--- src/rtl/board_renderer_pkg.sv ---
// Shared definitions for the checkers board renderer: square codes,
// palette, frame/board geometry and FSM state encoding.
package board_renderer_pkg;

  // Frame and board geometry in virtual pixels.
  localparam int FRAME_W  = 160;
  localparam int FRAME_H  = 120;
  localparam int BOARD_X0 = 20;
  localparam int SQ       = 15;
  localparam int DISC_R2  = 25;

  // Sized forms of the geometry used by the counters and comparators.
  localparam logic [7:0]  X_MAX      = 8'(FRAME_W - 1);
  localparam logic [6:0]  Y_MAX      = 7'(FRAME_H - 1);
  localparam logic [7:0]  X_BOARD_LO = 8'(BOARD_X0);
  localparam logic [7:0]  X_BOARD_HI = 8'(BOARD_X0 + 8 * SQ - 1);
  localparam logic [3:0]  SQ_MAX     = 4'(SQ - 1);
  localparam logic [14:0] PIX_LAST   = 15'(FRAME_W * FRAME_H - 1);

  // Disc centre and king-crown window in square-local coordinates.
  localparam logic [3:0] DISC_C   = 4'd7;
  localparam logic [3:0] CROWN_LO = 4'd6;
  localparam logic [3:0] CROWN_HI = 4'd8;

  typedef enum logic [2:0] {
    SQ_LIGHT   = 3'b000,
    SQ_P1_MAN  = 3'b001,
    SQ_P2_MAN  = 3'b010,
    SQ_P1_KING = 3'b011,
    SQ_P2_KING = 3'b100,
    SQ_RSVD_5  = 3'b101,
    SQ_RSVD_6  = 3'b110,
    SQ_DARK    = 3'b111
  } sq_code_e;

  // RGB888 palette.
  localparam logic [23:0] COL_BLACK = 24'h000000;
  localparam logic [23:0] COL_LIGHT = 24'hF0D9B5;
  localparam logic [23:0] COL_DARK  = 24'h769656;
  localparam logic [23:0] COL_P1    = 24'hFF0000;
  localparam logic [23:0] COL_P2    = 24'hFFFFFF;
  localparam logic [23:0] COL_RSVD  = 24'hFF00FF;
  localparam logic [23:0] COL_KING  = 24'hFFD700;

  typedef enum logic [1:0] {
    ST_IDLE   = 2'd0,
    ST_RENDER = 2'd1,
    ST_DONE   = 2'd2
  } state_e;

endpackage

--- src/rtl/board_renderer_pixel_shader.sv ---
// Combinational pixel colouring: square code plus square-local coordinates
// in, RGB888 out. Pixels outside the board area are black.
module board_pixel_shader
  import board_renderer_pkg::*;
(
  input  logic [2:0]  code,
  input  logic [3:0]  lx,
  input  logic [3:0]  ly,
  input  logic        in_board,
  output logic [23:0] pix_rgb
);

  logic [3:0] dx;
  logic [3:0] dy;
  logic [7:0] dist2;
  logic       in_disc;
  logic       in_crown;
  logic       has_piece;
  logic       is_king;
  logic [23:0] bg_rgb;
  logic [23:0] disc_rgb;

  // Distance-squared from the disc centre; max 49+49 so 8 bits never overflow.
  always_comb begin
    dx       = (lx >= DISC_C) ? (lx - DISC_C) : (DISC_C - lx);
    dy       = (ly >= DISC_C) ? (ly - DISC_C) : (DISC_C - ly);
    dist2    = ({4'd0, dx} * {4'd0, dx}) + ({4'd0, dy} * {4'd0, dy});
    in_disc  = (dist2 <= 8'(DISC_R2));
    in_crown = (lx >= CROWN_LO) && (lx <= CROWN_HI) &&
               (ly >= CROWN_LO) && (ly <= CROWN_HI);
  end

  // Decode the square code into background, piece presence and piece colour.
  always_comb begin
    // NOTE: every output of a combinational block gets a default first so no
    // path through the case leaves it unassigned and infers a latch.
    bg_rgb    = COL_DARK;
    disc_rgb  = COL_RSVD;
    has_piece = 1'b1;
    is_king   = 1'b0;
    case (code)
      SQ_LIGHT:   begin bg_rgb = COL_LIGHT; has_piece = 1'b0; end
      SQ_DARK:    has_piece = 1'b0;
      SQ_P1_MAN:  disc_rgb = COL_P1;
      SQ_P2_MAN:  disc_rgb = COL_P2;
      SQ_P1_KING: begin disc_rgb = COL_P1; is_king = 1'b1; end
      SQ_P2_KING: begin disc_rgb = COL_P2; is_king = 1'b1; end
      default:    disc_rgb = COL_RSVD;
    endcase
  end

  // Layering: black margin, then crown over disc over background.
  always_comb begin
    if (!in_board)                          pix_rgb = COL_BLACK;
    else if (has_piece && is_king && in_crown) pix_rgb = COL_KING;
    else if (has_piece && in_disc)          pix_rgb = disc_rgb;
    else                                    pix_rgb = bg_rgb;
  end

endmodule

--- src/rtl/board_renderer.sv ---
// Renders a snapshot of a checkers board into a 160x120 frame buffer, one
// pixel per cycle in raster order. Square index and local coordinates come
// from wrapping sub-counters so no divider is needed.
module board_renderer
  import board_renderer_pkg::*;
(
  input  logic         clk,
  input  logic         rst,
  input  logic         start,
  input  logic [191:0] board,
  output logic [14:0]  wr_addr,
  output logic [23:0]  wr_data,
  output logic         wr_en,
  output logic         busy,
  output logic         done
);

  state_e        state_q, state_d;
  logic [7:0]    x_q, x_d;
  logic [6:0]    y_q, y_d;
  logic [3:0]    lx_q, lx_d;
  logic [3:0]    ly_q, ly_d;
  logic [2:0]    col_q, col_d;
  logic [2:0]    row_q, row_d;
  logic [14:0]   pix_q, pix_d;
  logic [191:0]  snap_q, snap_d;
  logic          wr_en_q, wr_en_d;
  logic [14:0]   wr_addr_q, wr_addr_d;
  logic [23:0]   wr_data_q, wr_data_d;
  logic          done_q, done_d;

  logic [191:0]  src_board;
  logic [5:0]    sq_rev;
  logic [7:0]    code_lsb;
  logic [2:0]    code;
  logic          in_board;
  logic [23:0]   shade_rgb;
  logic          emit;

  // Pixel 0 is emitted on the start edge itself, before the snapshot is
  // loaded, so it is shaded straight from the board input.
  always_comb begin
    src_board = (state_q == ST_IDLE) ? board : snap_q;
    sq_rev    = 6'd63 - {row_q, col_q};
    code_lsb  = {2'b00, sq_rev} * 8'd3;
    code      = src_board[code_lsb +: 3];
    in_board  = (x_q >= X_BOARD_LO) && (x_q <= X_BOARD_HI);
  end

  board_pixel_shader u_shader (
    .code     (code),
    .lx       (lx_q),
    .ly       (ly_q),
    .in_board (in_board),
    .pix_rgb  (shade_rgb)
  );

  // FSM next state, output registers and raster counter advance.
  always_comb begin
    state_d   = state_q;
    x_d       = x_q;
    y_d       = y_q;
    lx_d      = lx_q;
    ly_d      = ly_q;
    col_d     = col_q;
    row_d     = row_q;
    pix_d     = pix_q;
    snap_d    = snap_q;
    wr_en_d   = 1'b0;
    wr_addr_d = wr_addr_q;
    wr_data_d = wr_data_q;
    done_d    = 1'b0;
    emit      = 1'b0;

    case (state_q)
      ST_IDLE: begin
        if (start) begin
          state_d = ST_RENDER;
          snap_d  = board;
          emit    = 1'b1;
        end
      end
      ST_RENDER: begin
        if (wr_addr_q == PIX_LAST) begin
          state_d = ST_DONE;
          done_d  = 1'b1;
        end else begin
          emit = 1'b1;
        end
      end
      ST_DONE: begin
        state_d = ST_IDLE;
        x_d     = '0;
        y_d     = '0;
        lx_d    = '0;
        ly_d    = '0;
        col_d   = '0;
        row_d   = '0;
        pix_d   = '0;
      end
      default: state_d = ST_IDLE;
    endcase

    if (emit) begin
      wr_en_d   = 1'b1;
      wr_addr_d = pix_q;
      wr_data_d = shade_rgb;
      pix_d     = (pix_q == PIX_LAST) ? 15'd0 : pix_q + 15'd1;
      if (x_q == X_MAX) begin
        x_d   = '0;
        lx_d  = '0;
        col_d = '0;
        if (y_q == Y_MAX) begin
          y_d   = '0;
          ly_d  = '0;
          row_d = '0;
        end else if (ly_q == SQ_MAX) begin
          y_d   = y_q + 7'd1;
          ly_d  = '0;
          row_d = row_q + 3'd1;
        end else begin
          y_d  = y_q + 7'd1;
          ly_d = ly_q + 4'd1;
        end
      end else begin
        x_d = x_q + 8'd1;
        if (in_board && (x_q != X_BOARD_HI)) begin
          if (lx_q == SQ_MAX) begin
            lx_d  = '0;
            col_d = col_q + 3'd1;
          end else begin
            lx_d = lx_q + 4'd1;
          end
        end else begin
          lx_d  = '0;
          col_d = '0;
        end
      end
    end
  end

  // State, counters, snapshot and registered write port.
  always_ff @(posedge clk or negedge rst) begin
    if (!rst) begin
      state_q   <= ST_IDLE;
      x_q       <= '0;
      y_q       <= '0;
      lx_q      <= '0;
      ly_q      <= '0;
      col_q     <= '0;
      row_q     <= '0;
      pix_q     <= '0;
      // NOTE: the snapshot is a plain register bank, not a RAM, so it can be
      // cleared by reset like any other flop.
      snap_q    <= '0;
      wr_en_q   <= 1'b0;
      wr_addr_q <= '0;
      wr_data_q <= '0;
      done_q    <= 1'b0;
    end else begin
      // NOTE: non-blocking assignments so every flop samples the values
      // from before this edge regardless of statement order.
      state_q   <= state_d;
      x_q       <= x_d;
      y_q       <= y_d;
      lx_q      <= lx_d;
      ly_q      <= ly_d;
      col_q     <= col_d;
      row_q     <= row_d;
      pix_q     <= pix_d;
      snap_q    <= snap_d;
      wr_en_q   <= wr_en_d;
      wr_addr_q <= wr_addr_d;
      wr_data_q <= wr_data_d;
      done_q    <= done_d;
    end
  end

  assign wr_en   = wr_en_q;
  assign wr_addr = wr_addr_q;
  assign wr_data = wr_data_q;
  assign done    = done_q;
  assign busy    = (state_q != ST_IDLE);

endmodule

--- config.mk ---
export PLATFORM = asap7
export DESIGN_NAME = board_renderer
export DESIGN_NICKNAME = d
export VERILOG_FILES = /design/src/rtl/board_renderer_pkg.sv /design/src/rtl/board_renderer_pixel_shader.sv /design/src/rtl/board_renderer.sv
export SDC_FILE = /design/constraint.sdc
export NUM_CORES = 1
export LEC_CHECK = 0
export BUFFER_PORTS_ARGS = -buffer_cell BUFx2_ASAP7_75t_R
export CELL_PAD_IN_SITES_DETAIL_PLACEMENT = 0
export CELL_PAD_IN_SITES_GLOBAL_PLACEMENT = 2
export CORE_MARGIN = 3
export CORE_UTILIZATION = 35
export CORNER = BC
export CTS_CLUSTER_DIAMETER = 40
export DETAILED_ROUTE_END_ITERATION = 7
export PLACE_DENSITY = 0.78
export SLEW_MARGIN = 20
export SYNTH_ARGS = -nofsm -noshare
export SYNTH_HDL_FRONTEND = slang
export SYNTH_SLANG_ARGS = --single-unit
--- constraint.sdc ---
# times in ps, capacitances in fF
create_clock -name clk -period 520 [get_ports clk]
set_input_delay 104 -clock clk [delete_from_list [all_inputs] [get_ports clk]]
set_output_delay 104 -clock clk [all_outputs]
set_load 2 [all_outputs]
--- asap7_excerpts/config.mk ---
# Excerpt of asap7/config.mk
# A value set with ?= is a default, which the design's own settings replace.
export DONT_USE_CELLS          = *x1p*_ASAP7* *xp*_ASAP7*
export DONT_USE_CELLS          += SDF* ICG*
export MIN_ROUTING_LAYER       ?= M2
export MIN_CLK_ROUTING_LAYER   ?= M4
export MAX_ROUTING_LAYER       ?= M7
--- asap7_excerpts/tech.lef ---
# Excerpt of asap7/lef/asap7_tech_1x_201209.lef
LAYER M1
  TYPE ROUTING ;
  DIRECTION VERTICAL ;
  PITCH 0.036 ;
  WIDTH 0.018 ;
END M1
LAYER M2
  TYPE ROUTING ;
  DIRECTION HORIZONTAL ;
  WIDTH 0.018 ;
  PITCH 0.045 0.036 ;
END M2
LAYER M3
  TYPE ROUTING ;
  DIRECTION VERTICAL ;
  PITCH 0.036 ;
  WIDTH 0.018 ;
END M3
LAYER M4
  TYPE ROUTING ;
  DIRECTION HORIZONTAL ;
  PITCH 0.048 ;
  WIDTH 0.024 ;
END M4
LAYER M5
  TYPE ROUTING ;
  DIRECTION VERTICAL ;
  PITCH 0.048 ;
  WIDTH 0.024 ;
END M5
LAYER M6
  TYPE ROUTING ;
  DIRECTION HORIZONTAL ;
  PITCH 0.064 ;
  WIDTH 0.032 ;
END M6
LAYER M7
  TYPE ROUTING ;
  DIRECTION VERTICAL ;
  PITCH 0.064 ;
  WIDTH 0.032 ;
  TYPE ROUTING ;
  DIRECTION VERTICAL ;
END M7
# Excerpt of asap7/lef/asap7sc7p5t_28_R_1x_220121a.lef
SITE asap7sc7p5t
  CLASS CORE ;
  SIZE 0.054 BY 0.270 ;
END asap7sc7p5t
--- asap7_excerpts/setRC.tcl ---
# Excerpt of asap7/setRC.tcl
# Resistance in kohm and capacitance in fF, per um of wire. Final timing uses extracted values instead.
set_layer_rc -layer M2 -resistance 4.62311E-02 -capacitance 1.84542E-01
set_layer_rc -layer M3 -resistance 3.63251E-02 -capacitance 1.53955E-01
set_layer_rc -layer M4 -resistance 2.03083E-02 -capacitance 1.89434E-01
set_layer_rc -layer M5 -resistance 1.93005E-02 -capacitance 1.71593E-01
set_layer_rc -layer M6 -resistance 1.18619E-02 -capacitance 1.76146E-01
set_layer_rc -layer M7 -resistance 1.25311E-02 -capacitance 1.47030E-01
set_wire_rc -signal -resistance 3.23151E-02 -capacitance 1.73323E-01
set_wire_rc -clock -resistance 5.13971E-02 -capacitance 1.44549E-01
--- asap7_excerpts/cells.lib ---
/* Parts of the Liberty data used for synthesis and timing (excerpt, values as in the source). It
   holds, for a selection of cell families, the type with the most total area after synthesis of the
   first run. It also covers part of the worst setup path after layout of the first run. Some of
   that path's arcs have their delay table, with only the index points near the path's slews and
   loads. Where several tables fit an arc's edges, the slowest sets its delay; tables that set no
   delay on this path are left out. The other tables are samples, cut to their first index points.
   All files have the units and conditions of the first. Other cells, attributes and tables are
   omitted. */
/* asap7/lib/NLDM/asap7sc7p5t_AO_RVT_FF_nldm_211120.lib.gz */
library (asap7sc7p5t_AO_RVT_FF_nldm_211120) {
  delay_model : table_lookup;
  capacitive_load_unit (1,ff);
  leakage_power_unit : "1pW";
  time_unit : "1ps";
  voltage_unit : "1V";
  nom_temperature : 0;
  nom_voltage : 0.77;
  operating_conditions (PVT_0P77V_0C) {
    process : 1;
    temperature : 0;
    voltage : 0.77;
  }
  lu_table_template (delay_template_7x7_x1) {
    variable_1 : input_net_transition;
    variable_2 : total_output_net_capacitance;
  }
  power_lut_template (power_template_7x7_x1) {
    variable_1 : input_transition_time;
    variable_2 : total_output_net_capacitance;
  }
  cell (AO21x1_ASAP7_75t_R) {
    area : 0.08748;
    leakage_power () {
      value : 82.0151;
    }
    pin (Y) {
      direction : output;
      function : "(A1 * A2) + (B)";
      timing () {
        related_pin : "A1";
        timing_sense : positive_unate;
        timing_type : combinational;
        cell_fall (delay_template_7x7_x1) {
          index_1 ("10, 20");
          index_2 ("2.88, 5.76");
          values ( \
            "21.7202, 28.649", \
            "24.6215, 31.5558" \
          );
        }
      }
      internal_power () {
        related_pin : "B";
        when : "(!A1 * !A2)";
        rise_power (power_template_7x7_x1) {
          index_1 ("5, 10");
          index_2 ("0.72, 1.44");
          values ( \
            "0.124563, 0.130423", \
            "0.118582, 0.123404" \
          );
        }
      }
    }
    pin (A1) {
      direction : input;
      capacitance : 0.620008;
    }
    pin (A2) {
      direction : input;
      capacitance : 0.634173;
    }
    pin (B) {
      direction : input;
      capacitance : 0.634463;
    }
  }
}
/* asap7/lib/NLDM/asap7sc7p5t_OA_RVT_FF_nldm_211120.lib.gz */
library (asap7sc7p5t_OA_RVT_FF_nldm_211120) {
  lu_table_template (delay_template_7x7_x1) {
    variable_1 : input_net_transition;
    variable_2 : total_output_net_capacitance;
  }
  cell (OA211x2_ASAP7_75t_R) {
    area : 0.11664;
    leakage_power () {
      value : 109.87;
    }
    pin (Y) {
      direction : output;
      function : "(A1 * B * C) + (A2 * B * C)";
    }
    pin (A1) {
      direction : input;
      capacitance : 0.541166;
    }
    pin (A2) {
      direction : input;
      capacitance : 0.570419;
    }
    pin (B) {
      direction : input;
      capacitance : 0.437017;
    }
    pin (C) {
      direction : input;
      capacitance : 0.447261;
    }
  }
  cell (OAI22x1_ASAP7_75t_R) {
    area : 0.1458;
    pin (Y) {
      direction : output;
      function : "(!A1 * !A2) + (!B1 * !B2)";
      timing () {
        related_pin : "B2";
        timing_sense : negative_unate;
        timing_type : combinational;
        when : "(A1 * A2 * !B1)";
        cell_rise (delay_template_7x7_x1) {
          index_1 ("5, 10, 20");
          index_2 ("0.72, 1.44");
          values ( \
            "9.09198, 10.9648", \
            "10.5679, 12.4544", \
            "13.3828, 15.5821" \
          );
        }
      }
    }
    pin (A1) {
      direction : input;
      capacitance : 1.19764;
    }
    pin (A2) {
      direction : input;
      capacitance : 1.33519;
    }
    pin (B1) {
      direction : input;
      capacitance : 1.10439;
    }
    pin (B2) {
      direction : input;
      capacitance : 1.24926;
    }
  }
}
/* asap7/lib/NLDM/asap7sc7p5t_SIMPLE_RVT_FF_nldm_211120.lib.gz */
library (asap7sc7p5t_SIMPLE_RVT_FF_nldm_250407) {
  lu_table_template (delay_template_7x7) {
    variable_1 : input_net_transition;
    variable_2 : total_output_net_capacitance;
  }
  cell (AND3x1_ASAP7_75t_R) {
    area : 0.08748;
    pin (Y) {
      direction : output;
      function : "(A * B * C)";
      timing () {
        related_pin : "C";
        timing_sense : positive_unate;
        timing_type : combinational;
        cell_fall (delay_template_7x7) {
          index_1 ("20, 40, 80");
          index_2 ("0.72, 1.44");
          values ( \
            "15.9746, 17.9579", \
            "20.0091, 22.0642", \
            "25.5281, 27.711" \
          );
        }
      }
    }
    pin (A) {
      direction : input;
      capacitance : 0.653322;
    }
    pin (B) {
      direction : input;
      capacitance : 0.612447;
    }
    pin (C) {
      direction : input;
      capacitance : 0.645417;
    }
  }
  cell (NAND2x1_ASAP7_75t_R) {
    area : 0.08748;
    cell_leakage_power : 73.0228;
    leakage_power () {
      value : 73.0228;
    }
    pin (Y) {
      direction : output;
      function : "(!A) + (!B)";
    }
    pin (A) {
      direction : input;
      capacitance : 1.07898;
    }
    pin (B) {
      direction : input;
      capacitance : 1.08055;
    }
  }
  cell (NOR2x1_ASAP7_75t_R) {
    area : 0.08748;
    cell_leakage_power : 45.8729;
    leakage_power () {
      value : 45.8729;
    }
    pin (Y) {
      direction : output;
      function : "(!A * !B)";
    }
    pin (A) {
      direction : input;
      capacitance : 1.08944;
    }
    pin (B) {
      direction : input;
      capacitance : 1.10419;
    }
  }
  cell (OR3x1_ASAP7_75t_R) {
    area : 0.08748;
    pin (Y) {
      direction : output;
      function : "(A) + (B) + (C)";
      timing () {
        related_pin : "B";
        timing_sense : positive_unate;
        timing_type : combinational;
        cell_fall (delay_template_7x7) {
          index_1 ("5, 10");
          index_2 ("1.44, 2.88");
          values ( \
            "21.7814, 26.0397", \
            "22.8326, 27.0857" \
          );
        }
      }
    }
    pin (A) {
      direction : input;
      capacitance : 0.653695;
    }
    pin (B) {
      direction : input;
      capacitance : 0.613187;
    }
    pin (C) {
      direction : input;
      capacitance : 0.646268;
    }
  }
}
/* asap7/lib/NLDM/asap7sc7p5t_SEQ_RVT_FF_nldm_220123.lib */
library (asap7sc7p5t_SEQ_RVT_FF_nldm_220123) {
  lu_table_template (delay_template_7x7) {
    variable_1 : input_net_transition;
    variable_2 : total_output_net_capacitance;
  }
  power_lut_template (passive_power_template_7x1) {
    variable_1 : input_transition_time;
  }
  cell (DFFASRHQNx1_ASAP7_75t_R) {
    area : 0.37908;
    leakage_power () {
      value : 190.671;
    }
    pin (QN) {
      direction : output;
      function : "IQN";
      timing () {
        related_pin : "CLK";
        timing_sense : non_unate;
        timing_type : rising_edge;
        cell_rise (delay_template_7x7) {
          index_1 ("10, 20");
          index_2 ("2.88, 5.76, 11.52, 23.04");
          values ( \
            "47.8334, 57.5094, 74.0094, 104.727", \
            "50.5411, 60.2201, 76.7139, 107.432" \
          );
        }
      }
    }
    pin (CLK) {
      direction : input;
      capacitance : 0.503152;
      internal_power () {
        when : "(!D * !RESETN * !SETN * !QN)";
        rise_power (passive_power_template_7x1) {
          index_1 ("5, 10, 20");
          values ( \
            "0.3345, 0.32966, 0.324972" \
          );
        }
      }
    }
    pin (D) {
      direction : input;
      capacitance : 0.623429;
    }
    pin (RESETN) {
      direction : input;
      capacitance : 0.802909;
    }
    pin (SETN) {
      direction : input;
      capacitance : 1.16446;
    }
    ff (IQN,IQNN) {
      clear : "!SETN";
      clocked_on : "CLK";
      next_state : "!D";
      preset : "!RESETN";
    }
  }
}
Word level (Yosys, flattened, before mapping) --
Cells that the tools add are included.
Storage, ports and cells: input bits 195, output and inout bits 42, register bits 279, logic and storage cells 122
Operators by class: reductions and logical operators 18, multiplexer cells 49, shift-type cells 1, multiply operators 3, $lt $le $gt $ge 9, add/subtract/negate cells 13, eq/ne operators 16
Operators with widths (number):
- $mux 192 | 1
- $shiftx 192x9->3 | 1
- $mux 24 | 4
- $mux 4 | 12
- $mux 15 | 3
- $pmux 16 s2 | 1
- $eq 15x15->1 const B | 2
- $mux 3 | 10
- $mux 7 | 4
- $mux 8 | 3
- $ge 4x3->1 const B | 4
- $mul 4x4->8 | 2
- $add 15x1->15 const B | 1
- $add 4x1->4 const B | 2
- $add 8x1->8 const B | 1
- $add 8x8->8 | 1
- $eq 4x4->1 const B | 2
- $eq 8x8->1 const B | 1
- $ge 8x5->1 const B | 1
- $le 4x4->1 const B | 2
- $le 8x5->1 const B | 1
- $le 8x8->1 const B | 1
- $logic_and 1x1->1 | 8
- $mul 6x2->8 const B | 1
- other kinds (22) | 40

Depth between registers and ports, before layout --
Gate-level depths: netlist of the first run.
word-level depth 10, gate-level depth with buffers 18, depth with buffers taken out 17

Cells and area by module --
From an unflattened synthesis of the first run, not the netlist that was laid out.
Unflattened totals: cells, all modules 1907, area, all modules 255.340 sq um
By module, submodules not included:
- board_renderer | area an instance 242.028 sq um, sequential area each 105.763 sq um, cells an instance 1780, instances 1
- board_pixel_shader | area an instance 13.312 sq um, sequential area each 0.000 sq um, cells an instance 127, instances 1

Least setup slack after synthesis of the first run --
No wires, ideal clock.
path type reg2reg, from register lx_q[3], to register wr_data_q[14], in the netlist wr_data[14], data required time 504.6 ps, stages on the path, launching flop included 18, setup slack 38.9 ps, setup time 15.4 ps, data arrival time 465.7 ps, cell sequence DFFASRHQNx1 INVx1 OA211x2 OR2x2 NAND2x1 AND2x2 AO32x1 FAx1 FAx1 AO21x1 AND2x2 OA211x2 OR3x1 AO211x2 AO21x1 AND3x1 OR5x1 OAI22x1
Between the ends: word-level cells in the longest chain between the ends 9
Ends and longest elaborated chain:
- start: declaration | line board_renderer.sv:21 | logic [3:0] lx_q, lx_d;
- start signal: assignment | line board_renderer.sv:166 | lx_q <= lx_d;
- $sub 3x4->4, or another cell as far along | line board_renderer_pixel_shader.sv:25 | dx = (lx >= DISC_C) ? (lx - DISC_C) : (DISC_C - lx);
- $mux 4 | line board_renderer_pixel_shader.sv:25
- $mul 4x4->8 | line board_renderer_pixel_shader.sv:27 | dist2 = ({4'd0, dx} * {4'd0, dx}) + ({4'd0, dy} * {4'd0, dy});
- $add 8x8->8 | line board_renderer_pixel_shader.sv:27
- $le 8x5->1 | line board_renderer_pixel_shader.sv:28 | in_disc = (dist2 <= 8'(DISC_R2));
- $logic_and 1x1->1 | line board_renderer_pixel_shader.sv:56 | else if (has_piece && in_disc) pix_rgb = disc_rgb;
- $mux 24 | line board_renderer_pixel_shader.sv:56
- $mux 24 (*) | line board_renderer_pixel_shader.sv:55 | else if (has_piece && is_king && in_crown) pix_rgb = COL_KING;
- $mux 24 (*) | line board_renderer_pixel_shader.sv:54 | if (!in_board) pix_rgb = COL_BLACK;
- end signal: assignment | line board_renderer.sv:174 | wr_data_q <= wr_data_d;
- end: declaration | line board_renderer.sv:29 | logic [23:0] wr_data_q, wr_data_d;
Every way passes the cells marked *; elsewhere a longest branch is shown, timed or not. A chain may end at the register's enable or synchronous reset.

Worst setup path after layout of the first run --
from register lx_q[0], to register wr_data_q[14], in the netlist wr_data[14]
The elaborated chain is that of the path after synthesis.

The excerpt's cells in the synthesized netlist of the first run --
Cells by type:
- DFFASRHQNx1 | number 268, area of all instances 101.593 sq um
- AO21x1 | number 348, area of all instances 30.443 sq um
- NOR2x1 | number 228, area of all instances 19.945 sq um
- OA211x2 | number 118, area of all instances 13.764 sq um
- NAND2x1 | number 123, area of all instances 10.760 sq um
- AND3x1 | number 45, area of all instances 3.937 sq um
- OR3x1 | number 43, area of all instances 3.762 sq um
- OAI22x1 | number 12, area of all instances 1.750 sq um
- types not in the excerpt (37) | number 642, area of all instances 60.011 sq um
- all cells | number 1827, area of all instances 245.965 sq um

Worst setup path after layout of the first run, arc by arc --
Extracted parasitics: loads include the wires, and delays are computed at the effective capacitance, not at the whole load.
Launch: path type reg2reg, launch clock arrival 65.2 ps
Arcs:
- DFFASRHQNx1 | timing arc CLK to QN, edge in and out rise to rise, wire delay to the input 0.0 ps, slew at the input 13.7 ps, fanout 8, load capacitance 6.76 fF, cell delay 61.1 ps, output arrival 126.4 ps
- NOR2x1 | timing arc A to Y, edge in and out rise to fall, wire delay to the input 0.8 ps, slew at the input 50.9 ps, fanout 2, load capacitance 1.72 fF, cell delay 19.3 ps, output arrival 146.4 ps
- OA21x2 | timing arc A2 to Y, edge in and out fall to fall, wire delay to the input 0.1 ps, slew at the input 21.5 ps, fanout 4, load capacitance 3.09 fF, cell delay 24.3 ps, output arrival 170.8 ps
- OR2x2 | timing arc A to Y, edge in and out fall to fall, wire delay to the input 0.2 ps, slew at the input 12.5 ps, fanout 5, load capacitance 3.87 fF, cell delay 22.0 ps, output arrival 193.0 ps
- NAND2x1 | timing arc B to Y, edge in and out fall to rise, wire delay to the input 0.6 ps, slew at the input 14.8 ps, fanout 3, load capacitance 2.03 fF, cell delay 13.0 ps, output arrival 206.6 ps
- AND2x2 | timing arc A to Y, edge in and out rise to rise, wire delay to the input 0.1 ps, slew at the input 19.2 ps, fanout 1, load capacitance 0.59 fF, cell delay 15.8 ps, output arrival 222.4 ps
- AO32x1 | timing arc B1 to Y, edge in and out rise to rise, wire delay to the input 0.0 ps, slew at the input 6.1 ps, fanout 1, load capacitance 2.26 fF, cell delay 22.5 ps, output arrival 245.0 ps
- FAx1 | timing arc B to SN, edge in and out rise to fall, wire delay to the input 0.1 ps, slew at the input 19.0 ps, fanout 1, load capacitance 2.13 fF, cell delay 47.5 ps, output arrival 292.7 ps
- FAx1 | timing arc A to SN, edge in and out fall to fall, wire delay to the input 0.1 ps, slew at the input 45.8 ps, fanout 2, load capacitance 1.75 fF, cell delay 48.8 ps, output arrival 341.6 ps
- AO21x1 | timing arc B to Y, edge in and out fall to fall, wire delay to the input 0.2 ps, slew at the input 39.6 ps, fanout 2, load capacitance 1.43 fF, cell delay 23.6 ps, output arrival 365.3 ps
- AND2x2 | timing arc B to Y, edge in and out fall to fall, wire delay to the input 0.1 ps, slew at the input 11.3 ps, fanout 1, load capacitance 0.51 fF, cell delay 14.5 ps, output arrival 380.0 ps
- OA211x2 | timing arc C to Y, edge in and out fall to fall, wire delay to the input 0.0 ps, slew at the input 6.1 ps, fanout 1, load capacitance 0.65 fF, cell delay 25.9 ps, output arrival 405.9 ps
- OR3x1 | timing arc B to Y, edge in and out fall to fall, wire delay to the input 0.0 ps, slew at the input 9.2 ps, fanout 2, load capacitance 2.23 fF, cell delay 24.9 ps, output arrival 430.9 ps
- AO211x2 | timing arc C to Y, edge in and out fall to fall, wire delay to the input 0.1 ps, slew at the input 16.4 ps, fanout 2, load capacitance 2.36 fF, cell delay 20.6 ps, output arrival 451.6 ps
- AO21x1 | timing arc A1 to Y, edge in and out fall to fall, wire delay to the input 0.4 ps, slew at the input 10.9 ps, fanout 6, load capacitance 4.51 fF, cell delay 25.5 ps, output arrival 477.4 ps
- AND3x1 | timing arc C to Y, edge in and out fall to fall, wire delay to the input 0.7 ps, slew at the input 26.7 ps, fanout 2, load capacitance 1.33 fF, cell delay 19.0 ps, output arrival 497.0 ps
- OR5x1 | timing arc E to Y, edge in and out fall to fall, wire delay to the input 0.1 ps, slew at the input 10.3 ps, fanout 1, load capacitance 1.37 fF, cell delay 35.2 ps, output arrival 532.3 ps
- OAI22x1 | timing arc B2 to Y, edge in and out fall to rise, wire delay to the input 0.1 ps, slew at the input 15.0 ps, fanout 1, load capacitance 0.79 fF, cell delay 12.1 ps, output arrival 544.6 ps
End of the path: data arrival time 544.7 ps, data required time 572.5 ps, setup slack 27.9 ps

==> impl_summary.log, run 1 <==
[metrics] run status: finished clean
[metrics] post-synthesis area per instance: 0.1346 um2
[metrics] gate count after technology mapping: 1,827
[metrics] global route overflow: 0
[metrics] hold_buf cts: 0
[metrics] RSZ-0062 raised after global routing: no
[metrics] classification of the worst-slack hold path: in2async
[metrics] TritonCTS buffer count: 17
[metrics] length in cells of the worst reg-to-reg path: 17
[metrics] Place WS: 16.34 ps
[metrics] routability congestion estimate: 0.5587
[metrics] ratio of final minimum period to clock period: 0.9464
[metrics] clock insertion delay at the later pin of the skew report: 68 ps
[metrics] number of input and output port buffers inserted: 236
[metrics] Final WS setup: 27.86 ps
[metrics] Die Footprint: 0.001057 mm2
[metrics] growth of design area from synthesis to finish: 13.76%
[metrics] power per cell area: 8114 mW/mm2
[metrics] number of routed nets with antenna violations: 0
[metrics] Least-Margin Pin Slew: 258.2 ps
[metrics] maximum fanout count along the critical path: 8
[metrics] Critical Path AT: between 500 and 600 ps
[metrics] setup repair bufs after CTS: 0
[metrics] Starting DRT DRC Count: 542
[metrics] CP endpoint: wr_data[14]$_DFFE_PN0P_
[metrics] DRC: 0
[metrics] number of sinks on the clock net: ~270
[metrics] most used flip-flop cell after synthesis: DFFASRHQNx1
[metrics] timing startpoint of the critical path: lx_q[0]$_DFFE_PN0P_
[metrics] Crit. End Element: register
[metrics] final worst path period need: 492.1 ps
[metrics] horizontal die dimension: about 33 um
[metrics] setup slack, reg-to-reg: 28 ps
[metrics] number of detailed-routing iterations run before antenna repair: 4
[metrics] FFs w/ async S/R, synth: 1.000
[metrics] synthesized area: about 250 um2
[metrics] root buffer selected by CTS: BUFx8
[metrics] commonest non-fill, non-tap cells in the layout: AO21x1, DFFASRHQNx1, TIEHIx1, BUFx2, NOR2x1
[metrics] total track usage: 0.08091
[metrics] required time of the critical path: 573 ps
[metrics] Crit path largest cell delay: 61 ps
[metrics] clk_skew: 7.054 ps
[metrics] starting density of the core: 0.3549
[metrics] number of antenna repair diodes: 0
[metrics] number of gates resized after CTS: 0
[metrics] path type of the worst setup path: reg2reg
[metrics] number of vias per cell after detailed routing: 7.821
[metrics] final-layout fill cell count: 3,487
[metrics] amount of wire on M3 after detailed routing: 3.389 mm
[metrics] TritonCTS clock tree: built
[metrics] via count: 19,320
[metrics] drt total wl: 7.517 mm
[metrics] post-route M2 wirelength: 2.957 mm
[metrics] post-DP HPWL: 5.313 mm
[metrics] capture point of the worst reg-to-reg path: wr_data[14]$_DFFE_PN0P_
[metrics] worst max-slew margin expressed relative to the limit: 0.1930
[metrics] final core occ: 0.4038
[metrics] Ys Warns: 1
[metrics] post-CTS clock slew at the launch and capture registers of the worst setup and hold paths: 14 ps
[metrics] number of placement rows: 97
[metrics] maximum buffer depth of the clock tree: 3
[metrics] CP Launch Type: register
[metrics] maximum number of pins on one net before global-route repair: roughly 130
[metrics] fraction of final layout cells with drive strength greater than 1: 0.2573
[metrics] source of the worst register-to-register timing path: lx_q[0]$_DFFE_PN0P_
[metrics] worst-path cell with the longest stage delay: DFFASRHQNx1
[metrics] post-DR wirelength/cell: 3.043 um
[metrics] top-level port count: 237
[metrics] number of pins exceeding their max-slew limit in the final report: 0
[metrics] CP cell instances: NOR2x1, OA21x2, OR2x2, NAND2x1, AND2x2, AO32x1, FAx1, FAx1, AO21x1, AND2x2, OA211x2, OR3x1, AO211x2, AO21x1, AND3x1, OR5x1, OAI22x1
[metrics] register bit total from synthesis: about 270
[metrics] sequential area share after synthesis: 0.4130
[metrics] max-cap check violation count: 0
[metrics] setup TNS: 0 ps
[metrics] total number of H-tree levels: 1
[metrics] final setup violation count: 0
[metrics] Die Ht: roughly 33 um
[metrics] Pleak: 143.2 nW
[metrics] first-pass GRT wire length: 10.84 mm
[metrics] most frequent standard cell in the layout excluding fill and tap cells: AO21x1
[metrics] Peak Freq: 2032 MHz
[metrics] core area: between 600 and 700 um2
[metrics] Peak supply drop: 0.003649 V
[metrics] number of global-route vias before repair: 16,990
[metrics] number of different library cells in the post-synthesis netlist: 45
[metrics] Final Hold Vio Count: 0
[metrics] final net count: 2,415
[metrics] wire length on M4: around 760 um
[synth_stat cells (5+ instances only)]
cell type | n | area share
BUFx2 | 130 | 0.039
OR2x2 | 26 | 0.0092
OR4x1 | 25 | 0.010
AO33x2 | 16 | 0.0095
INVx1 | 122 | 0.022
NAND3x1 | 13 | 0.0085
OA31x2 | 5 | 0.0044
OA21x2 | 47 | 0.020
OAI21x1 | 35 | 0.017
OA211x2 | 118 | 0.056
AOI21x1 | 48 | 0.023
NOR2x1 | 228 | 0.081
OR5x1 | 19 | 0.0090
AND3x1 | 45 | 0.016
AO21x1 | 348 | 0.12
AND2x2 | 38 | 0.014
OA33x2 | 7 | 0.0041
XNOR2x2 | 5 | 0.0033
AO221x1 | 7 | 0.0041
DFFASRHQNx1 | 268 | 0.41
AND4x1 | 17 | 0.0071
BUFx3 | 24 | 0.0085
AO32x1 | 15 | 0.0071
NAND2x1 | 123 | 0.044
OR3x1 | 43 | 0.015
BUFx4f | 5 | 0.0024
BUFx6f | 6 | 0.0036
OAI22x1 | 12 | 0.0071
[kinds of logic after synthesis]
logic type	after synthesis	share of synthesized area
fa+ha+maj	2	0.001660
flops	268	0.4130
xor+xnor	5	0.003260
compound gates	674	0.2861
simple gates	587	0.2195
buf+inv	290	0.07629
other cells	1	0.0001778
[routing by layer]
layer / up-vias / GRT usage / part of all wire
M7: - / 0 / 0.00067
M6: 2 / 0 / 0
M5: 6 / 0.02745 / 0.054
M4: 180 / 0.02723 / 0.10
M3: 1165 / 0.1510 / 0.45
M2: 11060 / 0.1907 / 0.39
M1: 6906 / - / -
[worst min path at each step]
| stage | endpoint | depth (start not counted) | slack [ps] |
|---|---|---|---|
| finish | snap_q[111]$_DFFE_PN0P_ | 1 | 35 |
| global route | snap_q[111]$_DFFE_PN0P_ | 1 | 37 |
| CTS | snap_q[111]$_DFFE_PN0P_ | 1 | 41 |
| detailed placement | wr_data[14]$_DFFE_PN0P_ | 1 | 40 |
| global placement | wr_data[18]$_DFFE_PN0P_ | 1 | 41 |
| floorplan | wr_data[18]$_DFFE_PN0P_ | 1 | 37 |
[per-stage QoR]
step / instances / hold slack, ps / power, W / instance area (um2)
after CTS: 2467 / 40.83 / 0.002266 / 279.1
after global routing: 2470 / 37.28 / 0.002346 / 279.8
after global placement: 2439 / 40.52 / 0.001624 / 272.5
final: 2470 / 35.32 / 0.002270 / 279.8
after detailed placement: 2439 / 40.42 / 0.001630 / 272.5
after floorplan: 2094 / 37.30 / 0.001485 / 257.6
[critical path: cells and delay by family (launching register included)]
kind	cells	cell delay [ps]
and+or+nand+nor	8	164
adders and majority gates	2	96
AOI/OAI and AO/OA	7	155
DFF	1	61
[flip-flops by register name (all words and copies together), names as in the netlist]
name     flops
wr_en        1
done         1
row_q        3
y_q          7
lx_q         4
ly_q         4
x_q          8
wr_data     13
state_q      2
col_q        3
pix_q       15
wr_addr     15
snap_q     192
[area by class of cell]
type	instances	area, um2	area share
multi-input cells	1268	125.7	0.4491
repair buffers	271	21.65	0.07738
well taps	243	7.086	0.02532
tie cells	268	11.72	0.04189
flip-flops and latches	268	101.6	0.3631
clock buffers	26	6.459	0.02308
clock inverters	2	0.1458	0.0005211
inverters	124	5.482	0.01959
[power by group]
part,total (W),switching [W],internal (W),leakage (nW)
Sequential,0.000891,0.000108,0.000783,30.9
Clock,0.000637,0.000291,0.000345,6.39
Combinational,0.000743,0.000347,0.000396,106
Note: power is estimated with default switching activity, not from simulation.
==> run 2, diff against run 1 <==
--- a/config.mk
+++ b/config.mk
@@ -9,12 +9,14 @@
 export CELL_PAD_IN_SITES_DETAIL_PLACEMENT = 0
 export CELL_PAD_IN_SITES_GLOBAL_PLACEMENT = 2
 export CORE_MARGIN = 3
-export CORE_UTILIZATION = 35
+export CORE_UTILIZATION = 40
 export CORNER = BC
 export CTS_CLUSTER_DIAMETER = 40
 export DETAILED_ROUTE_END_ITERATION = 7
-export PLACE_DENSITY = 0.78
+export PLACE_DENSITY = 0.86
 export SLEW_MARGIN = 20
 export SYNTH_ARGS = -nofsm -noshare
 export SYNTH_HDL_FRONTEND = slang
+export SYNTH_HIERARCHICAL = 1
+export SYNTH_MINIMUM_KEEP_SIZE = 0
 export SYNTH_SLANG_ARGS = --single-unit
==> run 2 against run 1 <==
- critical path depth shrank 3
- worst hold slack gained 4.0 ps
- critical path type unchanged
- area after synthesis grew 3.8%
==> impl_summary.log, run 2 <==
[metrics] number of different library cells in the post-synthesis netlist: 52 (was 45)
[metrics] global route overflow: 0 (unchanged)
[metrics] number of pins exceeding their max-slew limit in the final report: 0 (unchanged)
[metrics] Peak supply drop: 0.002466 V (was 0.003649 V)
[metrics] power per cell area: 4830 mW/mm2 (was 8114 mW/mm2)
[metrics] synthesized area: 255.3 um2 (was 246.0 um2)
[metrics] path type of the worst setup path: reg2reg (unchanged)
[metrics] Critical Path AT: 562 ps (was 545 ps)
[metrics] maximum fanout count along the critical path: 85 (was 8)
[metrics] cell type contributing the most total cell area after synthesis: DFFASRHQNx1 (unchanged)
[metrics] post-DP HPWL: 5.360 mm (was 5.313 mm)
[metrics] final worst path period need: 509.9 ps (was 492.1 ps)
[metrics] setup repair bufs after CTS: 0 (unchanged)
[metrics] final net count: 2,509 (was 2,415)
[metrics] Least-Margin Pin Slew: 265.5 ps (was 258.2 ps)
[metrics] highest-utilization routing layer at the global route stage: M2 (unchanged)
[metrics] TritonCTS clock tree: built (unchanged)
[metrics] drt total wl: 7.414 mm (was 7.517 mm)
[metrics] buffers plus inverters on the worst setup path: 2 (was 0)
[metrics] top-area cell type share of the netlist area: 0.4142 (was 0.4130)
[metrics] root buffer selected by CTS: BUFx8 (unchanged)
[metrics] Starting DRT DRC Count: 666 (was 542)
[metrics] M4 GRT Util: 0.03466 (was 0.02723)
[metrics] global-route track usage on M3: 0.1630 (was 0.1510)
[metrics] Ys Warns: 33 (was 1)
[metrics] Crit. End Element: register (unchanged)
[metrics] worst-path cell with the longest stage delay: OA211x2 (was DFFASRHQNx1)
[metrics] register bit total from synthesis: 279 (was 268)
[metrics] placed cells: 2,521 (was 2,439)
[metrics] clk_skew: 7.588 ps (was 7.054 ps)
[metrics] sequential area share after synthesis: 0.4142 (was 0.4130)
[metrics] number of global-route vias before repair: 17,420 (was 16,990)
[metrics] worst max-slew margin expressed relative to the limit: 0.1703 (was 0.1930)
[metrics] setup TNS: 0 ps (unchanged)
[metrics] Crit path largest cell delay: 62 ps (was 61 ps)
[metrics] number of antenna repair diodes: 0 (unchanged)
[metrics] largest register by flop count: snap_q (unchanged)
[metrics] growth of design area from synthesis to finish: 13.79% (was 13.76%)
[metrics] number of non-filler instances in the completed layout: 2,552 (was 2,470)
[metrics] Pleak: 180.6 nW (was 143.2 nW)
[metrics] clock insertion delay at the later pin of the skew report: 71 ps (was 68 ps)
[metrics] Final Hold Vio Count: 0 (unchanged)
[metrics] first-pass GRT wire length: 10.80 mm (was 10.84 mm)
[metrics] number of placement rows: 92 (was 97)
[metrics] required time of the critical path: 572 ps (was 573 ps)
[metrics] fraction of final layout cells with drive strength greater than 1: 0.2891 (was 0.2573)
[metrics] routability congestion estimate: 0.5709 (was 0.5587)
[metrics] most used flip-flop cell after synthesis: DFFASRHQNx1 (unchanged)
[metrics] number of vias per cell after detailed routing: 7.792 (was 7.821)
[metrics] Peak Freq: 1961 MHz (was 2032 MHz)
[metrics] run status: finished clean (unchanged)
[metrics] core area: 626.4 um2 (was 693.0 um2)
[metrics] max-cap check violation count: 0 (unchanged)
[metrics] top-level port count: 237 (unchanged)
[metrics] number of routed nets with antenna violations: 0 (unchanged)
[metrics] ratio of final minimum period to clock period: 0.9807 (was 0.9464)
[metrics] hold_buf cts: 0 (unchanged)
[metrics] most frequent standard cell in the layout excluding fill and tap cells: AO21x1 (unchanged)
[metrics] dominant cells by area after synthesis: DFFASRHQNx1, AO21x1, NOR2x1 (unchanged)
[metrics] final setup violation count: 0 (unchanged)
[metrics] maximum number of pins on one net before global-route repair: 104 (was 125)
[metrics] commonest non-fill, non-tap cells in the layout: AO21x1, DFFASRHQNx1, TIEHIx1, BUFx2, NOR2x1 (unchanged)
[metrics] TritonCTS buffer count: 18 (was 17)
[metrics] final core occ: 0.4638 (was 0.4038)
[metrics] total number of H-tree levels: 1 (unchanged)
[metrics] RSZ-0062 raised after global routing: no (unchanged)
[metrics] starting density of the core: 0.4076 (was 0.3549)
[metrics] DRC: 0 (unchanged)
[metrics] max reg flops: 192 (unchanged)
[metrics] CP Launch Type: register (unchanged)
[metrics] number of input and output port buffers inserted: 236 (unchanged)
[metrics] Die Ht: 31.27 um (was 32.51 um)
[metrics] top cell family by delay on the critical path: simple AND/OR/NAND/NOR gates (unchanged)
[metrics] number of gates resized after CTS: 0 (unchanged)
[metrics] post-synthesis area per instance: 0.1339 um2 (was 0.1346 um2)
[metrics] post-CTS clock slew at the launch and capture registers of the worst setup and hold paths: 13 ps (was 14 ps)
[metrics] post-DR wirelength/cell: 2.905 um (was 3.043 um)
[metrics] total track usage: 0.08730 (was 0.08091)
[metrics] via count: 19,890 (was 19,320)
[metrics] Worst Hold Slack: 39.33 ps (was 35.32 ps)
[metrics] CP cell instances: AND2x4, BUFx6f, OA211x2, OR4x1, NAND3x1, OA33x2, OR3x2, INVx1, OR4x2, AO21x1, OR4x1, NOR2x1, OA21x2, AO21x1 (was NOR2x1, OA21x2, OR2x2, NAND2x1, AND2x2, AO32x1, FAx1, FAx1, AO21x1, AND2x2, OA211x2, OR3x1, AO211x2, AO21x1, AND3x1, OR5x1, OAI22x1)
[metrics] M2 Use GR: 0.2017 (was 0.1907)
[metrics] number of sinks on the clock net: 279 (was 268)
[metrics] Die Footprint: 977.5 um2 (was 0.001057 mm2)
[metrics] maximum buffer depth of the clock tree: 3 (unchanged)
[metrics] number of detailed-routing iterations run before antenna repair: 4 (unchanged)
[metrics] most common cell in the synthesized netlist: AO21x1 (unchanged)
[metrics] leading cell types by count after synthesis: AO21x1, DFFASRHQNx1, NOR2x1 (unchanged)
[metrics] gate count after technology mapping: 1,907 (was 1,827)
[metrics] horizontal die dimension: 31.27 um (was 32.51 um)
[metrics] classification of the worst-slack hold path: in2async (unchanged)
[metrics] FFs w/ async S/R, synth: 1.000 (unchanged)
-- run 2: layout make-up --
cell class                      instances  area, um2
Sequential cell                       279      105.8
Tie cell                              279      12.20
Multi-Input combinational cell       1307      129.9
Fill cell                            3248      335.9
Clock buffer                           28      7.071
Clock inverter                          2     0.4666
Tap cell                              231      6.736
Inverter                              154      6.896
Timing Repair Buffer                  272      21.53
-- run 2: metal layers --
metal,wire (um),vias to the layer above,share of wire
M2,2714,11200,0.37
M6,0,0,0
M5,431,0,0.058
M3,3330,1370,0.45
M4,937,215,0.13
M7,0,-,0
M1,-,7105,-
-- run 2: path summary, 6_finish.rpt --
path / start / to / slack (ps) / depth (start not counted)
setup / recovery: state_q[1]$_DFFE_PN0P_ / wr_data[14]$_DFFE_PN0P_ / 10 / 14
hold / removal: rst / wr_data[10]$_DFFE_PN0P_ / 39 / 1
setup reg to reg: state_q[1]$_DFFE_PN0P_ / wr_data[14]$_DFFE_PN0P_ / 10 / 14
hold reg to reg: wr_addr[13]$_DFFE_PN0P_ / wr_addr[13]$_DFFE_PN0P_ / 40 / 1
max in group asynchronous: rst / snap_q[166]$_DFFE_PN0P_ / 313 / 3
min in group clk: wr_addr[13]$_DFFE_PN0P_ / wr_addr[13]$_DFFE_PN0P_ / 40 / 1
-- run 2: power by group --
group	leakage, nW	switching [W]	internal [W]
logic	140	0.0000625	0.0000330
clock network	7.19	0.000309	0.000384
registers	33.8	0	0.000615
-- run 2: cells by family after synthesis --
| kind of cell | share of synthesized area |
|---|---|
| buf+inv | 0.07766 |
| simple gates | 0.2120 |
| fa+ha+maj | 0.002912 |
| xor+xnor | 0.008165 |
| flops | 0.4142 |
| other cells | 0.0001713 |
| compound gates | 0.2849 |
-- run 2: stage by stage --
step	total power, W	worst slack, ps	instance area, um2
floorplan	0.0006572	67.54	267.5
global placement	0.0007246	40.31	282.7
CTS	0.001411	24.42	290.2
finish	0.001403	10.05	290.6
global route	0.001440	2.846	290.6
detailed placement	0.0007245	32.21	282.7
==> run 3, diff against run 2 <==
--- a/config.mk
+++ b/config.mk
@@ -11,9 +11,10 @@
 export CORE_MARGIN = 3
 export CORE_UTILIZATION = 40
 export CORNER = BC
+export CTS_BUF_LIST = BUFx4_ASAP7_75t_R BUFx8_ASAP7_75t_R
 export CTS_CLUSTER_DIAMETER = 40
 export DETAILED_ROUTE_END_ITERATION = 7
-export PLACE_DENSITY = 0.86
+export PLACE_DENSITY_LB_ADDON = 0.1
 export SLEW_MARGIN = 20
 export SYNTH_ARGS = -nofsm -noshare
 export SYNTH_HDL_FRONTEND = slang
==> run 3 against run 2 <==
- final cell count grew 1.4%
- critical path depth grew 3
- critical endpoint unchanged
- highest routed layer unchanged
- core utilization grew 0.33 points
==> impl_summary.log, run 3 (synthesis results as in run 2) <==
[metrics] Peak supply drop: 0.001857 V (was 0.002466 V)
[metrics] global route overflow: 0 (unchanged)
[metrics] first-pass GRT wire length: 11.07 mm (was 10.80 mm)
[metrics] setup slack, reg-to-reg: 37 ps (was 10 ps)
[metrics] horizontal die dimension: 31.27 um (unchanged)
[metrics] number of global-route vias before repair: 17,680 (was 17,420)
[metrics] Worst Hold Endpoint: wr_addr[12]$_DFFE_PN0P_
[metrics] run status: finished clean (unchanged)
[metrics] core area: 626.4 um2 (unchanged)
[metrics] max reg flops: 192 (unchanged)
[metrics] Crit path largest cell delay: 53 ps (was 62 ps)
[metrics] part of the total power dissipated in sequential elements: 0.413 (was 0.438)
[metrics] DRC: 0 (unchanged)
[metrics] worst-path cell with the longest stage delay: DFFASRHQNx1 (was OA211x2)
[metrics] Die Footprint: 977.5 um2 (unchanged)
[metrics] number of placement rows: 92 (unchanged)
[metrics] switching power of the nets: 0.0003855 W (was 0.0003710 W)
[metrics] CP Launch Type: register (unchanged)
[metrics] max-cap check violation count: 0 (unchanged)
[metrics] M4 GRT Util: 0.04462 (was 0.03466)
[metrics] Worst Hold Slack: 40.18 ps (was 39.33 ps)
[metrics] Starting DRT DRC Count: 563 (was 666)
[metrics] number of antenna repair diodes: 0 (unchanged)
[metrics] TritonCTS clock tree: built (unchanged)
[metrics] source of the worst hold timing path: wr_addr[12]$_DFFE_PN0P_
[metrics] number of non-filler instances in the completed layout: 2,589 (was 2,552)
[metrics] top-level port count: 237 (unchanged)
[metrics] number of detailed-routing iterations run before antenna repair: 4 (unchanged)
[metrics] starting density of the core: 0.4076 (unchanged)
[metrics] classification of the worst-slack hold path: reg2reg (was in2async)
[metrics] path type of the worst setup path: reg2reg (unchanged)
[metrics] number of vias per cell after detailed routing: 7.679 (was 7.792)
[metrics] Final Hold Vio Count: 0 (unchanged)
[metrics] M2 Use GR: 0.2067 (was 0.2017)
[metrics] post-DR wirelength/cell: 2.937 um (was 2.905 um)
[metrics] Crit. End Element: register (unchanged)
[metrics] worst max-slew margin expressed relative to the limit: 0.3489 (was 0.1703)
[metrics] setup repair bufs after CTS: 0 (unchanged)
[metrics] routability congestion estimate: 0.5792 (was 0.5709)
[metrics] clock power share: 0.523 (was 0.493)
[metrics] length in cells of the worst reg-to-reg path: 17 (was 14)
[metrics] setup TNS: 0 ps (unchanged)
[metrics] final net count: 2,529 (was 2,509)
[metrics] most frequent standard cell in the layout excluding fill and tap cells: AO21x1 (unchanged)
[metrics] via count: 19,880 (was 19,890)
[metrics] critical path's most frequent cell: AO21x1
[metrics] number of sinks on the clock net: 279 (unchanged)
[metrics] switching share of power: 0.2583 (was 0.2644)
[metrics] post-DP HPWL: 5.436 mm (was 5.360 mm)
[metrics] timing startpoint of the critical path: lx_q[0]$_DFFE_PN0P_ (was state_q[1]$_DFFE_PN0P_)
[metrics] clk_skew: 4.401 ps (was 7.588 ps)
[metrics] Pleak: 181.3 nW (was 180.6 nW)
[metrics] source of the worst register-to-register timing path: lx_q[0]$_DFFE_PN0P_ (was state_q[1]$_DFFE_PN0P_)
[metrics] growth of design area from synthesis to finish: 14.61% (was 13.79%)
[metrics] largest register by flop count: snap_q (unchanged)
[metrics] total track usage: 0.09051 (was 0.08730)
[metrics] Critical Path AT: 532 ps (was 562 ps)
[metrics] post-layout power: 0.001493 W (was 0.001403 W)
[metrics] final setup violation count: 0 (unchanged)
[metrics] number of routed nets with antenna violations: 0 (unchanged)
[metrics] post-CTS clock slew at the launch and capture registers of the worst setup and hold paths: 12 ps (was 13 ps)
[metrics] total number of H-tree levels: 2 (was 1)
[metrics] P_int: 0.001107 W (was 0.001032 W)
[metrics] capture point of the worst reg-to-reg path: wr_data[14]$_DFFE_PN0P_ (unchanged)
[metrics] Peak Freq: 2069 MHz (was 1961 MHz)
[metrics] final core occ: 0.4672 (was 0.4638)
[metrics] top cell family by delay on the critical path: compound AO/OA/AOI/OAI gates (was simple AND/OR/NAND/NOR gates)
[metrics] global-route track usage on M3: 0.1639 (was 0.1630)
[metrics] Die Ht: 31.27 um (unchanged)
[metrics] share of power burned in combinational logic: 0.064 (was 0.068)
[metrics] RSZ-0062 raised after global routing: no (unchanged)
[metrics] highest-utilization routing layer at the global route stage: M2 (unchanged)
[metrics] number of gates resized after CTS: 0 (unchanged)
[metrics] number of pins exceeding their max-slew limit in the final report: 0 (unchanged)
[metrics] cell depth of the worst hold path: 1
[metrics] TritonCTS buffer count: 37 (was 18)
[metrics] maximum number of pins on one net before global-route repair: 113 (was 104)
[metrics] number of input and output port buffers inserted: 236 (unchanged)
[metrics] Least-Margin Pin Slew: 208.4 ps (was 265.5 ps)
[metrics] buffers plus inverters on the worst setup path: 2 (unchanged)
[metrics] root buffer selected by CTS: BUFx8 (unchanged)
[metrics] power per cell area: 5100 mW/mm2 (was 4830 mW/mm2)
[metrics] commonest non-fill, non-tap cells in the layout: AO21x1, DFFASRHQNx1, TIEHIx1, BUFx2, NOR2x1 (unchanged)
[metrics] maximum fanout count along the critical path: 13 (was 85)
[metrics] fraction of final layout cells with drive strength greater than 1: 0.3003 (was 0.2891)
[metrics] ratio of final minimum period to clock period: 0.9294 (was 0.9807)
[metrics] clock insertion delay at the later pin of the skew report: 65 ps (was 71 ps)
[metrics] maximum buffer depth of the clock tree: 3 (unchanged)
[metrics] drt total wl: 7.603 mm (was 7.414 mm)
[metrics] hold_buf cts: 0 (unchanged)
[metrics] required time of the critical path: 568 ps (was 572 ps)
[metrics] placed cells: 2,523 (was 2,521)
[metrics] final worst path period need: 483.3 ps (was 509.9 ps)
[metrics] CP cell instances: INVx1, NAND2x2, AO21x1, NAND2x1, OR2x2, XOR2x2, NAND2x1, FAx1, INVx1, FAx1, AO21x1, AO31x2, OA221x2, OR4x1, NOR2x1, OA21x2, AO21x1 (was AND2x4, BUFx6f, OA211x2, OR4x1, NAND3x1, OA33x2, OR3x2, INVx1, OR4x2, AO21x1, OR4x1, NOR2x1, OA21x2, AO21x1)
[metrics] count of cell instances traversed by the critical path: 17 (was 14)
run 3: how the worst max path moves through the flow:
stage / to / slack [ps]
after floorplan: wr_data[14]$_DFFE_PN0P_ / 68
after global placement: wr_data[14]$_DFFE_PN0P_ / 48
after detailed placement: wr_data[14]$_DFFE_PN0P_ / 42
after CTS: wr_data[14]$_DFFE_PN0P_ / 36
after global routing: wr_data[14]$_DFFE_PN0P_ / 16
final: wr_data[14]$_DFFE_PN0P_ / 37
run 3: per-stage QoR:
step | setup slack (ps) | cell area, um2
6_report | 36.69 | 292.6
2_1_floorplan | 67.54 | 267.5
3_3_place_gp | 48.07 | 282.8
5_1_grt | 15.69 | 292.6
4_1_cts | 36.20 | 292.6
3_5_place_dp | 42.17 | 282.8
run 3: power by group through the flow:
stage | logic, W | clock network (W) | registers [W]
3_3_place_gp | 0.0000954 | 0 | 0.000630
3_5_place_dp | 0.0000951 | 0 | 0.000630
4_1_cts | 0.0000954 | 0.000790 | 0.000616
5_1_grt | 0.000102 | 0.000819 | 0.000616
6_report | 0.0000957 | 0.000780 | 0.000617
2_1_floorplan | 0.0000273 | 0 | 0.000630
run 3: layer usage:
metal	up-vias	wire (um)
M7	-	0
M6	0	0
M5	0	429
M4	219	976
M3	1244	3308
M2	11260	2888
M1	7162	-
run 3: final cells by class:
type	count	area (um2)
Multi-Input combinational cell	1307	129.9
Tap cell	231	6.736
Inverter	154	6.896
Clock inverter	10	0.6707
Fill cell	3398	333.8
Tie cell	279	12.20
Timing Repair Buffer	273	21.27
Clock buffer	56	9.215
Sequential cell	279	105.8
run 3: worst register-to-register path: stages, from the launching register on:
cell and delay, ps:
DFFASRHQNx1 53, INVx1 45, NAND2x2 14, AO21x1 27, NAND2x1 22, OR2x2 22
XOR2x2 21, NAND2x1 11, FAx1 31, INVx1 14, FAx1 47, AO21x1 23
AO31x2 18, OA221x2 27, OR4x1 42, NOR2x1 18, OA21x2 21, AO21x1 14
